$ cat src/rtl/modu_pkg.sv
// modu_pkg: opcode encoding and widths shared by the modu_unit datapath
package modu_pkg;
    typedef enum logic [1:0] {
        OP_ADD     = 2'b00,
        OP_ABSDIFF = 2'b01,
        OP_MULSAT  = 2'b10,
        OP_CMP     = 2'b11
    } op_e;
    localparam int OPND_W = 2;
    localparam int RES_W = 3;
    localparam logic [RES_W-1:0] SAT_MAX = 3'd7;
endpackage

$ cat src/rtl/modu_alu.sv
// modu_alu: combinational add / abs-diff / saturating multiply / compare on 2-bit operands
module modu_alu
    import modu_pkg::*;
(
    input  logic [1:0]        op_i,
    input  logic [OPND_W-1:0] c_i,
    input  logic [OPND_W-1:0] d_i,
    output logic [RES_W-1:0]  f_o
);
    logic [3:0] c4, d4, sum, diff, prod;
    logic [RES_W-1:0] sat, cmp;
    op_e op;
    always_comb begin
        op = op_e'(op_i);
        c4 = {2'b00, c_i};
        d4 = {2'b00, d_i};
        sum = c4 + d4;
        diff = c4 > d4 ? c4 - d4 : d4 - c4;
        prod = c4 * d4;
        sat = prod > {1'b0, SAT_MAX} ? SAT_MAX : prod[RES_W-1:0];
        cmp = {c_i > d_i, c_i == d_i, c_i < d_i};
        f_o = op == OP_ADD     ? sum[RES_W-1:0]  :
              op == OP_ABSDIFF ? diff[RES_W-1:0] :
              op == OP_MULSAT  ? sat             : cmp;
    end
endmodule

$ cat src/rtl/modu_unit.sv
// modu_unit: two-stage registered wrapper around modu_alu (input regs, then result reg)
module modu_unit
    import modu_pkg::*;
(
    input  logic              clk,
    input  logic              rst,
    input  logic              A,
    input  logic              B,
    input  logic [OPND_W-1:0] C,
    input  logic [OPND_W-1:0] D,
    output logic [RES_W-1:0]  F
);
    logic [1:0] op_q;
    logic [OPND_W-1:0] c_q, d_q;
    logic [RES_W-1:0] f_d, f_q;
    modu_alu u_alu (
        .op_i(op_q),
        .c_i (c_q),
        .d_i (d_q),
        .f_o (f_d)
    );
    always_ff @(posedge clk) begin
        if (rst) begin
            op_q <= '0;
            c_q <= '0;
            d_q <= '0;
            f_q <= '0;
        end else begin
            op_q <= {B, A};
            c_q <= C;
            d_q <= D;
            f_q <= f_d;
        end
    end
    assign F = f_q;
endmodule

$ cat config.mk
export PLATFORM = asap7
export DESIGN_NAME = modu_unit
export DESIGN_NICKNAME = d
export VERILOG_FILES = /design/src/rtl/modu_pkg.sv /design/src/rtl/modu_alu.sv /design/src/rtl/modu_unit.sv
export SDC_FILE = /design/constraint.sdc
export NUM_CORES = 1
export LEC_CHECK = 0
export BUFFER_PORTS_ARGS = -buffer_cell BUFx3_ASAP7_75t_R
export CAP_MARGIN = 20
export CORE_MARGIN = 3
export CORE_UTILIZATION = 40
export CORNER = TC
export DETAILED_ROUTE_END_ITERATION = 8
export SLEW_MARGIN = 15
export SYNTH_ARGS = -nofsm -noshare
export SYNTH_HDL_FRONTEND = slang
export SYNTH_SLANG_ARGS = --single-unit
$ cat constraint.sdc
# times in ps, capacitances in fF
create_clock -name clk -period 210 [get_ports clk]
set_input_delay 10.5 -clock clk [delete_from_list [all_inputs] [get_ports clk]]
set_output_delay 10.5 -clock clk [all_outputs]
set_load 2 [all_outputs]
$ cat asap7_excerpts/config.mk
# Some lines of asap7/config.mk
# The design's config.mk overrides what is set with ?=.
export DONT_USE_CELLS          = *x1p*_ASAP7* *xp*_ASAP7*
export DONT_USE_CELLS          += SDF* ICG*
export IO_PLACER_H             ?= M4
export IO_PLACER_V             ?= M5
export PLACE_DENSITY ?= 0.60
export MIN_ROUTING_LAYER       ?= M2
export MIN_CLK_ROUTING_LAYER   ?= M4
export MAX_ROUTING_LAYER       ?= M7
$ cat asap7_excerpts/tech.lef
# Some lines of asap7/lef/asap7_tech_1x_201209.lef
LAYER M1
  TYPE ROUTING ;
  DIRECTION VERTICAL ;
  PITCH 0.036 ;
  WIDTH 0.018 ;
END M1
LAYER M2
  TYPE ROUTING ;
  DIRECTION HORIZONTAL ;
  WIDTH 0.018 ;
  PITCH 0.045 0.036 ;
END M2
LAYER M3
  TYPE ROUTING ;
  DIRECTION VERTICAL ;
  PITCH 0.036 ;
  WIDTH 0.018 ;
END M3
LAYER M4
  TYPE ROUTING ;
  DIRECTION HORIZONTAL ;
  PITCH 0.048 ;
  WIDTH 0.024 ;
END M4
LAYER M5
  TYPE ROUTING ;
  DIRECTION VERTICAL ;
  PITCH 0.048 ;
  WIDTH 0.024 ;
END M5
LAYER M6
  TYPE ROUTING ;
  DIRECTION HORIZONTAL ;
  PITCH 0.064 ;
  WIDTH 0.032 ;
END M6
LAYER M7
  TYPE ROUTING ;
  DIRECTION VERTICAL ;
  PITCH 0.064 ;
  WIDTH 0.032 ;
  TYPE ROUTING ;
  DIRECTION VERTICAL ;
END M7
# Some lines of asap7/lef/asap7sc7p5t_28_R_1x_220121a.lef
SITE asap7sc7p5t
  CLASS CORE ;
  SIZE 0.054 BY 0.270 ;
END asap7sc7p5t
$ cat asap7_excerpts/setRC.tcl
# Some lines of asap7/setRC.tcl
# Resistance in kohm and capacitance in fF, per um of wire. Final timing uses extracted values instead.
set_layer_rc -layer M2 -resistance 4.62311E-02 -capacitance 1.84542E-01
set_layer_rc -layer M3 -resistance 3.63251E-02 -capacitance 1.53955E-01
set_layer_rc -layer M4 -resistance 2.03083E-02 -capacitance 1.89434E-01
set_layer_rc -layer M5 -resistance 1.93005E-02 -capacitance 1.71593E-01
set_layer_rc -layer M6 -resistance 1.18619E-02 -capacitance 1.76146E-01
set_layer_rc -layer M7 -resistance 1.25311E-02 -capacitance 1.47030E-01
set_wire_rc -signal -resistance 3.23151E-02 -capacitance 1.73323E-01
set_wire_rc -clock -resistance 5.13971E-02 -capacitance 1.44549E-01
$ cat asap7_excerpts/cells.lib
/* Parts of the Liberty data used for synthesis and timing (excerpt, values as in the source).
   Cells: for some kinds of gate, the type with the most total area after synthesis of the first
   run. It also covers part of the worst setup path after synthesis of the first run. Delay tables
   are given for some arcs of that path, cut to the rows and columns near its slews and loads. Of an
   arc's conditions, only those that set its delay on the path are kept. All files have the units
   and conditions of the first. Everything else is left out. */
/* asap7/lib/NLDM/asap7sc7p5t_AO_RVT_TT_nldm_211120.lib.gz */
library (asap7sc7p5t_AO_RVT_TT_nldm_211120) {
  delay_model : table_lookup;
  capacitive_load_unit (1,ff);
  leakage_power_unit : "1pW";
  time_unit : "1ps";
  voltage_unit : "1V";
  input_threshold_pct_fall : 50;
  input_threshold_pct_rise : 50;
  nom_temperature : 25;
  nom_voltage : 0.7;
  output_threshold_pct_fall : 50;
  output_threshold_pct_rise : 50;
  slew_lower_threshold_pct_fall : 10;
  slew_lower_threshold_pct_rise : 10;
  slew_upper_threshold_pct_fall : 90;
  slew_upper_threshold_pct_rise : 90;
  operating_conditions (PVT_0P7V_25C) {
    process : 1;
    temperature : 25;
    voltage : 0.7;
  }
  cell (AO21x1_ASAP7_75t_R) {
    area : 0.08748;
    leakage_power () {
      value : 121.333;
    }
    pin (Y) {
      direction : output;
      function : "(A1 * A2) + (B)";
    }
    pin (A1) {
      direction : input;
      capacitance : 0.556025;
    }
    pin (A2) {
      direction : input;
      capacitance : 0.57002;
    }
    pin (B) {
      direction : input;
      capacitance : 0.570737;
    }
  }
}
/* asap7/lib/NLDM/asap7sc7p5t_INVBUF_RVT_TT_nldm_220122.lib.gz */
library (asap7sc7p5t_INVBUF_RVT_TT_nldm_211120) {
  cell (INVx1_ASAP7_75t_R) {
    area : 0.04374;
    leakage_power () {
      value : 51.1588;
    }
    pin (Y) {
      direction : output;
      function : "!A";
    }
    pin (A) {
      direction : input;
      capacitance : 0.619928;
    }
  }
}
/* asap7/lib/NLDM/asap7sc7p5t_OA_RVT_TT_nldm_211120.lib.gz */
library (asap7sc7p5t_OA_RVT_TT_nldm_211120) {
  lu_table_template (delay_template_7x7_x1) {
    variable_1 : input_net_transition;
    variable_2 : total_output_net_capacitance;
  }
  cell (OA21x2_ASAP7_75t_R) {
    area : 0.10206;
    leakage_power () {
      value : 177.822;
    }
    pin (Y) {
      direction : output;
      function : "(A1 * B) + (A2 * B)";
      timing () {
        related_pin : "A1";
        timing_sense : positive_unate;
        timing_type : combinational;
        cell_rise (delay_template_7x7_x1) {
          index_1 ("5, 10");
          index_2 ("1.44, 2.88");
          values ( \
            "21.0349, 24.7127", \
            "22.5516, 26.2269" \
          );
        }
      }
      timing () {
        related_pin : "A2";
        timing_sense : positive_unate;
        timing_type : combinational;
        cell_rise (delay_template_7x7_x1) {
          index_1 ("10, 20, 40");
          index_2 ("1.44, 2.88");
          values ( \
            "21.9589, 25.6327", \
            "25.0815, 28.7889", \
            "30.4579, 34.2161" \
          );
        }
      }
    }
    pin (A1) {
      direction : input;
      capacitance : 0.554684;
    }
    pin (A2) {
      direction : input;
      capacitance : 0.584891;
    }
    pin (B) {
      direction : input;
      capacitance : 0.572654;
    }
  }
}
/* asap7/lib/NLDM/asap7sc7p5t_SEQ_RVT_TT_nldm_220123.lib */
library (asap7sc7p5t_SEQ_RVT_TT_nldm_220123) {
  lu_table_template (delay_template_7x7) {
    variable_1 : input_net_transition;
    variable_2 : total_output_net_capacitance;
  }
  cell (DFFHQNx1_ASAP7_75t_R) {
    area : 0.2916;
    leakage_power () {
      value : 229.737;
    }
    pin (QN) {
      direction : output;
      function : "IQN";
      timing () {
        related_pin : "CLK";
        timing_sense : non_unate;
        timing_type : rising_edge;
        cell_rise (delay_template_7x7) {
          index_1 ("5, 10, 20");
          index_2 ("2.88, 5.76");
          values ( \
            "59.6949, 73.0025", \
            "61.4278, 74.7336", \
            "64.6866, 77.9935" \
          );
        }
      }
    }
    pin (CLK) {
      direction : input;
      capacitance : 0.474736;
    }
    pin (D) {
      direction : input;
      capacitance : 0.558822;
    }
    ff (IQN,IQNN) {
      clocked_on : "CLK";
      next_state : "!D";
    }
  }
}
/* asap7/lib/NLDM/asap7sc7p5t_SIMPLE_RVT_TT_nldm_211120.lib.gz */
library (asap7sc7p5t_SIMPLE_RVT_TT_nldm_211120) {
  lu_table_template (delay_template_7x7_x1) {
    variable_1 : input_net_transition;
    variable_2 : total_output_net_capacitance;
  }
  cell (AND2x2_ASAP7_75t_R) {
    area : 0.08748;
    leakage_power () {
      value : 149.786;
    }
    pin (Y) {
      direction : output;
      function : "(A * B)";
    }
    pin (A) {
      direction : input;
      capacitance : 0.483326;
    }
    pin (B) {
      direction : input;
      capacitance : 0.526322;
    }
  }
  cell (AND3x1_ASAP7_75t_R) {
    area : 0.08748;
    pin (Y) {
      direction : output;
      function : "(A * B * C)";
      timing () {
        related_pin : "C";
        timing_sense : positive_unate;
        timing_type : combinational;
        cell_rise (delay_template_7x7_x1) {
          index_1 ("20, 40, 80");
          index_2 ("0.72, 1.44, 2.88");
          values ( \
            "26.0358, 29.7683, 36.2138", \
            "28.9377, 32.7618, 39.3041", \
            "33.3822, 37.2865, 43.9505" \
          );
        }
      }
    }
    pin (A) {
      direction : input;
      capacitance : 0.589755;
    }
    pin (B) {
      direction : input;
      capacitance : 0.553015;
    }
    pin (C) {
      direction : input;
      capacitance : 0.55229;
    }
  }
  cell (XNOR2x1_ASAP7_75t_R) {
    area : 0.17496;
    pin (Y) {
      direction : output;
      function : "(A * B) + (!A * !B)";
      timing () {
        related_pin : "B";
        timing_sense : positive_unate;
        timing_type : combinational;
        when : "A";
        cell_rise (delay_template_7x7_x1) {
          index_1 ("40, 80");
          index_2 ("0.72, 1.44, 2.88, 5.76");
          values ( \
            "26.5616, 28.6793, 32.3506, 38.7145", \
            "32.2689, 34.4642, 38.1911, 44.6538" \
          );
        }
      }
    }
    pin (A) {
      direction : input;
      capacitance : 1.51956;
    }
    pin (B) {
      direction : input;
      capacitance : 1.51635;
    }
  }
}
======== Use of the excerpt's cells after synthesis of the first run ========
cells by type
  cell type                      count  area (um^2)
  DFFHQNx1                       9      2.624
  AND2x2                         7      0.612
  AO21x1                         5      0.437
  OA21x2                         4      0.408
  INVx1                          7      0.306
  AND3x1                         2      0.175
  XNOR2x1                        1      0.175
  types not in the excerpt (15)  19     2.114
  total                          54     6.853

======== Worst setup path after synthesis of the first run, arc by arc ========
Ideal clock, no wire load.
start of the path
  path kind ............................... reg2reg
  launch clock arrival .................... 0.0 ps
arc by arc
  cell type  pins     transitions  slew at the input (ps)  fanout  load capacitance (fF)  cell delay (ps)  output arrival (ps)
  DFFHQNx1   CLK->QN  rise->rise   0.0                     5       5.30                   69.1             69.1
  XNOR2x1    B->Y     rise->rise   57.0                    2       1.54                   31.4             100.5
  AND3x1     C->Y     rise->rise   27.8                    1       0.58                   26.5             127.0
  OA21x2     A2->Y    rise->rise   12.4                    1       0.55                   20.4             147.4
  OA21x2     A1->Y    rise->rise   8.7                     1       0.55                   19.9             167.3
  OA21x2     A1->Y    rise->rise   8.7                     1       0.56                   19.9             187.2
end of the path
  arrival ................................. 187.2 ps
  required time ........................... 191.4 ps
  path slack .............................. 4.2 ps

==> impl_metrics.py, run 1 <==
metrics = {
    "worst_setup_path": {
        "cp_data_required_time_ps": 245,
        "critical_path_class": "reg2reg",
        "worstSetupStartpointType": "register",
        "cp-end-kind": "register",
        "crit_cells": 5,
        "arrival_ps": 248,
        "cp_max_fo": 4,
        "cp.buffers_inverters": 1,
        "rr_worst_depth": 5,
        "cp_slowest_cell": "DFFHQNx1",
        "crit_family": "compound AO/OA/AOI/OAI gates",
        "path_cells": "BUFx3 > AO21x1 > OA211x2 > AO32x1 > AND2x2",
        "cpPeakStageDelay_ps": 69,
    },
    "clock_tree": {
        "cts_sinks": 9,
        "clk_latency_ps": 39,
        "cts_buffers": 3,
        "cts_tree": "built",
        "htreeDepth": 1,
        "cts_root_buffer": "BUFx2",
        "clk_pin_slew_ps": 19,
        "clockBufferDepth": 2,
    },
    "sta": {
        "slew_viol_final": 0,
        "hold_viol": 0,
        "fin_ws_ps": -2.647,
        "fin_crit_sh_pct": 101.3,
        "worst_pin_slew_ps": 53.42,
        "hold_slack_ps": 4.606,
        "finClkSkew_ps": 2.244,
        "timing.fmax_ghz": 4.703,
        "rsz0062_at_grt": "yes",
        "slew_headroom_pct": 83.31,
        "setup_viol": 1,
        "min_period_ps": 212.6,
    },
    "route": {
        "drt_iter0_markers": 5,
        "via_count": 503,
        "drc": 0,
        "drt_wl_total_um": 129,
        "avgRoutedWirePerCell_um": 1.194,
        "viasPerCell": 4.657,
        "ant_nets": 0,
        "firstDrtPassIters": 2,
    },
    "run": {
        "maxCapViolCount": 0,
    },
    "finish": {
        "fill_cells": 84,
        "num_antenna_cells": 0,
        "instances_no_fill": 108,
        "syn_to_final_growth_pct": 42.12,
        "final_util_pct": 62.78,
        "drive_gt1_share_pct": 56.25,
        "fin_nets": 90,
    },
    "logic_synthesis": {
        "ys_seq_area_share_pct": 38.30,
        "synth_seq_cells": 9,
        "synth_cell_types": 22,
        "postSynthAreaPerCell_sq_um": 0.1269,
        "yosysWarnings": 1,
        "syn_area_sq_um": 6.853,
        "netlist_instances": 54,
        "synth_nets": 63,
    },
    "grt": {
        "grt_pass1_vias": 507,
        "grt_pass1_wl_um": 209,
        "globalRouteTotalUtil_pct": 1.737,
        "grt_overflow": 0,
        "grt_max_degree": 10,
    },
    "floorplanning": {
        "core-area_sq_um": 15.51,
        "start_util_pct": 44.18,
        "rows": 14,
        "io_pins": 11,
        "die_x_um": 10.14,
        "die_area_sq_um": 102.8,
        "die_h_um": 10.14,
    },
    "placement": {
        "pre_cts_ws_ps": 2.153,
        "port_buffers": 10,
        "hpwlAfterDp_um": 106.9,
        "place.gp.congestion": 0.4576,
        "dp_cells": 97,
    },
    "min_path": {
        "whs_path_depth": 3,
        "hold_class": "in2reg",
    },
    "power": {
        "power_leakage_nw": 8.593,
        "p_per_area_nw_per_um2": 12370,
        "finalPower_w": 0.0001205,
        "vdd_drop_max_v": 0.002645,
    },
    "status": {
        "violations": "setup timing",
        "status": "finished, violations left",
    },
}
[layout make-up]
class | instances | area (sq um) | area share (%)
clock buffer | 4 | 0.2916 | 2.994
inverter | 10 | 0.4957 | 5.090
multi-input combinational | 33 | 3.441 | 35.33
sequential | 9 | 2.624 | 26.95
tap | 28 | 0.8165 | 8.383
timing repair buffer | 24 | 2.070 | 21.26
[logic make-up after synthesis]
family | Yosys count | synth area share, %
AND/OR/NAND/NOR | 16 | 20.64
AO/OA/AOI/OAI | 14 | 22.13
buffers and inverters | 12 | 11.49
flip-flops | 9 | 38.30
adder cells (fa/ha/maj) | 2 | 4.894
XOR/XNOR | 1 | 2.553
[registers in the layout, summed over array words and instances (netlist names)]
register / cells
F: 3
op_q: 2
d_q: 2
c_q: 2
[layer usage]
| layer | vias to the layer above | global-route usage, % | wire length, um |
|---|---|---|---|
| M7 | - | 0 | 0 |
| M6 | 0 | 0 | 0 |
| M5 | 0 | 1.049 | 7 |
| M4 | 9 | 2.442 | 26 |
| M3 | 20 | 2.909 | 57 |
| M2 | 252 | 2.385 | 38 |
| M1 | 222 | - | - |
[path summary, 6_finish.rpt]
| kind | to | startpoint | slack (ps) |
|---|---|---|---|
| setup / recovery | F[2]$_SDFF_PP0_ | d_q[0]$_SDFF_PP0_ | -3 |
| hold / removal | c_q[0]$_SDFF_PP0_ | C[0] | 5 |
| setup reg to reg | F[2]$_SDFF_PP0_ | d_q[0]$_SDFF_PP0_ | -3 |
| hold reg to reg | F[0]$_SDFF_PP0_ | op_q[1]$_SDFF_PP0_ | 72 |
[report_power, final]
part           internal (W)  switching (W)  leakage (nW)  total [W]
clock network     0.0000192      0.0000181         0.273  0.0000373
registers         0.0000534     0.00000278          2.04  0.0000561
logic             0.0000163      0.0000108          6.28  0.0000270
total             0.0000889      0.0000316          8.59   0.000120
[synthesized netlist by cell type]
cell type,instances,area [sq um]
BUFx6f,2,0.2916
AOI21x1,1,0.1166
OA21x2,4,0.4082
INVx2,2,0.1166
NOR2x1,3,0.2624
AOI221x1,1,0.2041
XNOR2x1,1,0.1750
AO32x1,1,0.1166
INVx1,7,0.3062
OR2x2,1,0.08748
INVx3,1,0.07290
AND2x2,7,0.6124
OAI21x1,1,0.1166
FAx1,1,0.2041
AND4x1,1,0.1021
AO21x1,5,0.4374
AND3x1,2,0.1750
OR3x1,1,0.08748
OA211x2,1,0.1166
DFFHQNx1,9,2.624
NAND2x1,1,0.08748
MAJx2,1,0.1312
[tightest hold or removal path: cells and delay by family]
family	cells	cell delay [ps]
simple gates	1	17
buf+inv	2	30
[metrics by stage]
stage | area, sq um | setup TNS [ps]
finish | 9.739 | -2.647
CTS | 9.652 | -2.165
global placement | 8.923 | 0
detailed placement | 8.923 | 0
global route | 9.739 | -9.790
floorplan | 6.853 | 0
[placed cells by master, fill, tap and decap left out, drive strengths merged]
cell type / instances
BUF: 28
INV: 10
DFFHQN: 9
AND2: 7
AO21: 5
OA21: 4
NOR2: 3
AND3: 2
OA211: 1
AO32: 1
AND4: 1
XNOR2: 1
MAJ: 1
OR2: 1
AOI21: 1
AOI221: 1
OR3: 1
OAI21: 1
NAND2: 1
FA: 1
[timing repair]
item	4_1_cts	5_1_grt
setup buffers	0	1
pin swaps	1	3
resized for setup	0	0
hold endpoints to repair	6	0
hold buffers	6	0
endpoints found under the setup margin	1	2
cloned	0	0
No activity file was read; power rests on OpenSTA's default activity.
==> inputs of run 2 (changes only) <==
--- a/config.mk
+++ b/config.mk
@@ -5,12 +5,12 @@
 export SDC_FILE = /design/constraint.sdc
 export NUM_CORES = 1
 export LEC_CHECK = 0
-export BUFFER_PORTS_ARGS = -buffer_cell BUFx3_ASAP7_75t_R
 export CAP_MARGIN = 20
 export CORE_MARGIN = 3
 export CORE_UTILIZATION = 40
 export CORNER = TC
 export DETAILED_ROUTE_END_ITERATION = 8
+export DONT_BUFFER_PORTS = 1
 export SLEW_MARGIN = 15
 export SYNTH_ARGS = -nofsm -noshare
 export SYNTH_HDL_FRONTEND = slang
==> run 2 against run 1 <==
The run still ends with setup timing unresolved. Clock-buffer cell count did not move. Utilization fell by 2.9 points. Clock skew rose by 0.10 ps. Die area did not move. Largest power group unchanged. Wire length rose by 3.1%. Critical path type unchanged. Total power fell by 2.3%. Sequential share of layout area rose by 1.3 points. Worst setup slack got worse by 1.7 ps.
==> impl_metrics.py, run 2 (synthesized netlist as in run 1, its figures left out) <==
metrics = {
    "status": {
        "status": "finished, violations left",
        "violations": "setup timing",
    },
    "grt": {
        "grt-busiest-layer": "M3",
        "globalRouteTotalUtil_pct": 1.861,
        "grt_use_m2_pct": 2.830,
        "grt_util_m4_pct": 2.522,
        "grt_pass1_wl_um": 229,
        "grtUsagem3_pct": 3.179,
        "grt_pass1_vias": 502,
        "grt_max_degree": 10,
        "grt_overflow": 0,
    },
    "run": {
        "maxCapViolCount": 0,
    },
    "worst_setup_path": {
        "cp_max_fo": 5,
        "cp_slowest_cell": "DFFHQNx1",
        "r2r-end": "F[2]$_SDFF_PP0_",
        "path_cells": "BUFx3 > AO21x1 > OA211x2 > AO32x1 > AND2x2",
        "rr_worst_depth": 5,
        "crit_family": "compound AO/OA/AOI/OAI gates",
        "cp-end-kind": "register",
        "arrival_ps": 249,
        "critical_path_class": "reg2reg",
        "cp_data_required_time_ps": 245,
        "r2r_setup_slack_ps": -4,
        "crit_cells": 5,
        "cp.buffers_inverters": 1,
        "cpPeakStageDelay_ps": 71,
        "r2r-start": "d_q[0]$_SDFF_PP0_",
        "worstSetupStartpointType": "register",
    },
    "floorplanning": {
        "die_x_um": 10.14,
        "die_h_um": 10.14,
        "core-area_sq_um": 15.51,
        "io_pins": 11,
        "start_util_pct": 44.18,
        "die_area_sq_um": 102.8,
        "rows": 14,
    },
    "finish": {
        "syn_to_final_growth_pct": 35.52,
        "final_cell_mix": "BUFx2, DFFHQNx1, INVx1, AND2x2, BUFx3",
        "fill_cells": 85,
        "largest_register_ffs": 3,
        "num_antenna_cells": 0,
        "fin_nets": 86,
        "layout_commonest_cell": "BUFx2",
        "drive_gt1_share_pct": 53.95,
        "fin_area_sq_um": 9.287,
        "final_util_pct": 59.87,
    },
    "route": {
        "drt_iter0_markers": 7,
        "via_count": 483,
        "drt_wl_total_um": 133,
        "avgRoutedWirePerCell_um": 1.279,
        "ant_nets": 0,
        "viasPerCell": 4.644,
        "firstDrtPassIters": 2,
        "wl_m2_um": 40,
        "m4_length_um": 27,
        "wl_m3_um": 61,
        "drc": 0,
    },
    "sta": {
        "timing.fmax_ghz": 4.665,
        "slew_headroom_pct": 82.29,
        "hold_viol": 0,
        "slew_viol_final": 0,
        "rsz0062_at_grt": "yes",
        "setup_viol": 1,
        "worst_pin_slew_ps": 56.67,
        "finClkSkew_ps": 2.346,
        "fin_ws_ps": -4.380,
        "min_period_ps": 214.4,
        "fin_crit_sh_pct": 102.1,
        "hold_slack_ps": 5.839,
    },
    "clock_tree": {
        "cts_root_buffer": "BUFx2",
        "clk_pin_slew_ps": 19,
        "post-cts-setup-buffer-count": 0,
        "clockBufferDepth": 2,
        "cts_tree": "built",
        "cts_buffers": 3,
        "cts_sinks": 9,
        "clk_latency_ps": 39,
        "htreeDepth": 1,
    },
    "placement": {
        "port_buffers": 0,
        "hpwlAfterDp_um": 108.8,
        "pre_cts_ws_ps": -3.444,
        "place.gp.congestion": 0.4585,
        "placed_cell_area_sq_um": 8.048,
    },
    "min_path": {
        "hold_start": "A",
        "min_to": "op_q[0]$_SDFF_PP0_",
        "whs_path_depth": 3,
        "hold_class": "in2reg",
    },
    "power": {
        "vdd_drop_max_v": 0.002959,
        "power_leakage_nw": 7.810,
        "p_per_area_nw_per_um2": 12670,
    },
}
run 2: changes by cell type in the layout (fill, tap and decap cells not counted), sizes merged:
| cell | previous run | this run |
|---|---|---|
| BUF | 28 | 24 |
run 2: timing repair:
| item | 4_1_cts | 5_1_grt |
|---|---|---|
| gates cloned | 0 | 0 |
| endpoints found under the setup margin | 1 | 2 |
| hold endpoints to repair | 8 | 0 |
| pin swaps | 1 | 1 |
| gates resized for setup | 0 | 0 |
| hold buffers | 13 | 0 |
run 2: worst max path at each step:
stage                      startpoint               to  slack, ps
floorplan           c_q[0]$_SDFF_PP0_  F[1]$_SDFF_PP0_          4
global placement    d_q[0]$_SDFF_PP0_  F[2]$_SDFF_PP0_          2
detailed placement  d_q[0]$_SDFF_PP0_  F[1]$_SDFF_PP0_         -3
CTS                 d_q[0]$_SDFF_PP0_  F[2]$_SDFF_PP0_         -5
global route        d_q[0]$_SDFF_PP0_  F[2]$_SDFF_PP0_         -9
finish              d_q[0]$_SDFF_PP0_  F[2]$_SDFF_PP0_         -4
run 2: layout make-up:
cell class	count	area, sq um	share of cell area, %
Timing Repair Buffer	20	1.618	17.43
Inverter	10	0.4957	5.338
Multi-Input combinational cell	33	3.441	37.05
Tap cell	28	0.8165	8.791
Sequential cell	9	2.624	28.26
Clock buffer	4	0.2916	3.140
run 2: stage by stage:
step	setup TNS [ps]	total power, W	instances
final	-4.380	0.0001177	104
after global routing	-16.24	0.0001227	104
after CTS	-5.078	0.0001181	104
after detailed placement	-4.332	0.00007847	87
after global placement	0	0.00007828	87
after floorplan	0	0.00007470	54
run 2: worst min-delay path, cell delays in order:
cell    delay (ps)
BUFx2           15
AND2x2          17
BUFx2           17
run 2: routing by layer:
layer	up-vias	part of all wire, %
M7	-	0
M6	0	0
M5	0	3.8
M4	8	20
M3	21	46
M2	238	30
M1	216	-
run 2: power by group:
| group | switching [W] | internal, W | total, W | leakage [nW] |
|---|---|---|---|---|
| Combinational | 0.0000103 | 0.0000140 | 0.0000243 | 5.50 |
| Sequential | 0.00000286 | 0.0000534 | 0.0000562 | 2.04 |
| Clock | 0.0000179 | 0.0000192 | 0.0000371 | 0.273 |
| Total | 0.0000310 | 0.0000866 | 0.000118 | 7.81 |
==> inputs of run 3 (changes only) <==
--- a/config.mk
+++ b/config.mk
@@ -11,6 +11,8 @@
 export CORNER = TC
 export DETAILED_ROUTE_END_ITERATION = 8
 export DONT_BUFFER_PORTS = 1
+export GPL_TIMING_DRIVEN = 0
+export RECOVER_POWER = 100
 export SLEW_MARGIN = 15
 export SYNTH_ARGS = -nofsm -noshare
 export SYNTH_HDL_FRONTEND = slang
==> run 3 against run 2 <==
Die area did not move. Global-route usage fell by 0.32 points. The flow now finishes without violations. Sequential power barely moved. Hold slack got worse by 2.5 ps.
==> impl_metrics.py, run 3 (synthesized netlist as in run 1, its figures left out) <==
metrics = {
    "finish": {
        "multi_input_area_sq_um": 3.499,
        "layout_commonest_cell": "BUFx2",
        "num_antenna_cells": 0,
        "fin_nets": 82,
        "syn_to_final_growth_pct": 32.33,
        "seq_area_sq_um": 2.639,
        "final_util_pct": 58.46,
        "drive_gt1_share_pct": 54.17,
        "largest_register_ffs": 3,
        "final_cell_mix": "BUFx2, DFFHQNx1, INVx1, AND2x2, AO21x1",
        "fill_cells": 71,
    },
    "power": {
        "p_seq_share_pct": 48.2,
        "combPwrFrac_pct": 19.8,
        "p_per_area_nw_per_um2": 12850,
        "vdd_drop_max_v": 0.002876,
        "swShare_pct": 26.61,
        "cellInternalPower_w": 0.00008553,
        "finalPower_w": 0.0001165,
        "clkPwrFrac_pct": 32.0,
        "power_leakage_nw": 7.494,
        "netSwitchingPower_w": 0.00003101,
    },
    "worst_setup_path": {
        "cp_max_fo": 5,
        "cp_data_required_time_ps": 245,
        "r2r_setup_slack_ps": 4,
        "worstSetupStartpointType": "register",
        "arrival_ps": 241,
        "cp-end-kind": "register",
        "critical_path_class": "reg2reg",
    },
    "clock_tree": {
        "cts_root_buffer": "BUFx2",
        "clockBufferDepth": 2,
        "clk_pin_slew_ps": 19,
        "htreeDepth": 1,
        "cts_sinks": 9,
        "cts_tree": "built",
        "cts_buffers": 3,
        "clk_latency_ps": 39,
    },
    "floorplanning": {
        "io_pins": 11,
        "die_area_sq_um": 102.8,
        "core-area_sq_um": 15.51,
        "die_h_um": 10.14,
        "start_util_pct": 44.18,
        "rows": 14,
        "die_x_um": 10.14,
    },
    "sta": {
        "slew_viol_final": 0,
        "setup_viol": 0,
        "min_period_ps": 206.2,
        "fin_crit_sh_pct": 98.17,
        "timing.fmax_ghz": 4.851,
        "finClkSkew_ps": 2.279,
        "hold_viol": 0,
        "slew_headroom_pct": 81.29,
        "worst_pin_slew_ps": 59.86,
    },
    "placement": {
        "place.gp.congestion": 0.4478,
        "hpwlAfterDp_um": 92,
        "port_buffers": 0,
    },
    "grt": {
        "globalRouteTotalUtil_pct": 1.539,
        "grt_pass1_vias": 450,
        "grt_max_degree": 10,
        "grt_pass1_wl_um": 190,
        "grt_overflow": 0,
    },
    "route": {
        "drc": 0,
        "drt_wl_total_um": 119,
        "via_count": 456,
        "firstDrtPassIters": 2,
        "drt_iter0_markers": 15,
        "viasPerCell": 4.560,
        "ant_nets": 0,
        "avgRoutedWirePerCell_um": 1.190,
    },
    "min_path": {
        "hold_class": "in2reg",
    },
    "status": {
        "status": "completed",
    },
    "run": {
        "maxCapViolCount": 0,
    },
}
[run 3: cell count changes in the layout (fill, tap and decap cells not counted), sizes merged]
cell	change
BUF	-4
[run 3: timing repair]
item,4_1_cts,5_1_grt
cloned,0,0
endpoints found under the setup margin,1,1
setup buffers,0,1
endpoints found under the hold margin,8,0
hold buffers,13,0
resized for setup,1,1
pin swaps,0,1
[run 3: path summary, 6_finish.rpt]
check	cells past startpoint	to	start
hold reg to reg	2	F[0]$_SDFF_PP0_	op_q[1]$_SDFF_PP0_
setup / recovery	5	F[2]$_SDFF_PP0_	c_q[0]$_SDFF_PP0_
setup reg to reg	5	F[2]$_SDFF_PP0_	c_q[0]$_SDFF_PP0_
hold / removal	3	c_q[0]$_SDFF_PP0_	C[0]
[run 3: layout make-up]
| type | instances | share of cell area (%) |
|---|---|---|
| multi-input combinational | 33 | 38.59 |
| sequential | 9 | 29.10 |
| timing repair buffer | 14 | 11.41 |
| tap | 28 | 9.003 |
| inverter | 10 | 5.466 |
| clock buffer | 4 | 3.215 |
| buffer | 2 | 3.215 |
[run 3: routing by layer]
| metal | up-vias | GRT usage (%) | routed length [um] |
|---|---|---|---|
| M1 | 206 | - | - |
| M2 | 223 | 2.284 | 38 |
| M3 | 19 | 2.340 | 49 |
| M4 | 6 | 2.402 | 27 |
| M5 | 2 | 0.8071 | 4 |
| M6 | 0 | 0 | 0 |
| M7 | - | 0 | 0 |
[run 3: critical path, cell delays in order (launching register included)]
cell and delay [ps]:
DFFHQNx2 75, INVx2 17, AO21x1 25, OA211x2 36
AO32x1 30, AND2x2 19
[run 3: metrics by stage]
| step | setup WS [ps] | cells | hold WS [ps] | cell area [sq um] | setup TNS (ps) |
|---|---|---|---|---|---|
| 3_3_place_gp | -2.163 | 82 | 16.70 | 7.669 | -2.163 |
| 2_1_floorplan | 4.218 | 54 | 16.55 | 6.853 | 0 |
| 6_report | 3.840 | 100 | 3.344 | 9.069 | 0 |
| 5_1_grt | -0.5597 | 100 | 2.769 | 9.069 | -0.5597 |
| 4_1_cts | 7.094 | 99 | 2.407 | 8.923 | 0 |
| 3_5_place_dp | -1.051 | 82 | 16.78 | 7.669 | -1.051 |
[run 3: power groups by stage]
stage / Clock [W] / Sequential, W / Combinational [W]
2_1_floorplan: 0 / 0.0000575 / 0.0000172
5_1_grt: 0.0000393 / 0.0000562 / 0.0000243
4_1_cts: 0.0000377 / 0.0000561 / 0.0000225
6_report: 0.0000373 / 0.0000561 / 0.0000231
3_5_place_dp: 0 / 0.0000577 / 0.0000186
3_3_place_gp: 0 / 0.0000577 / 0.0000187
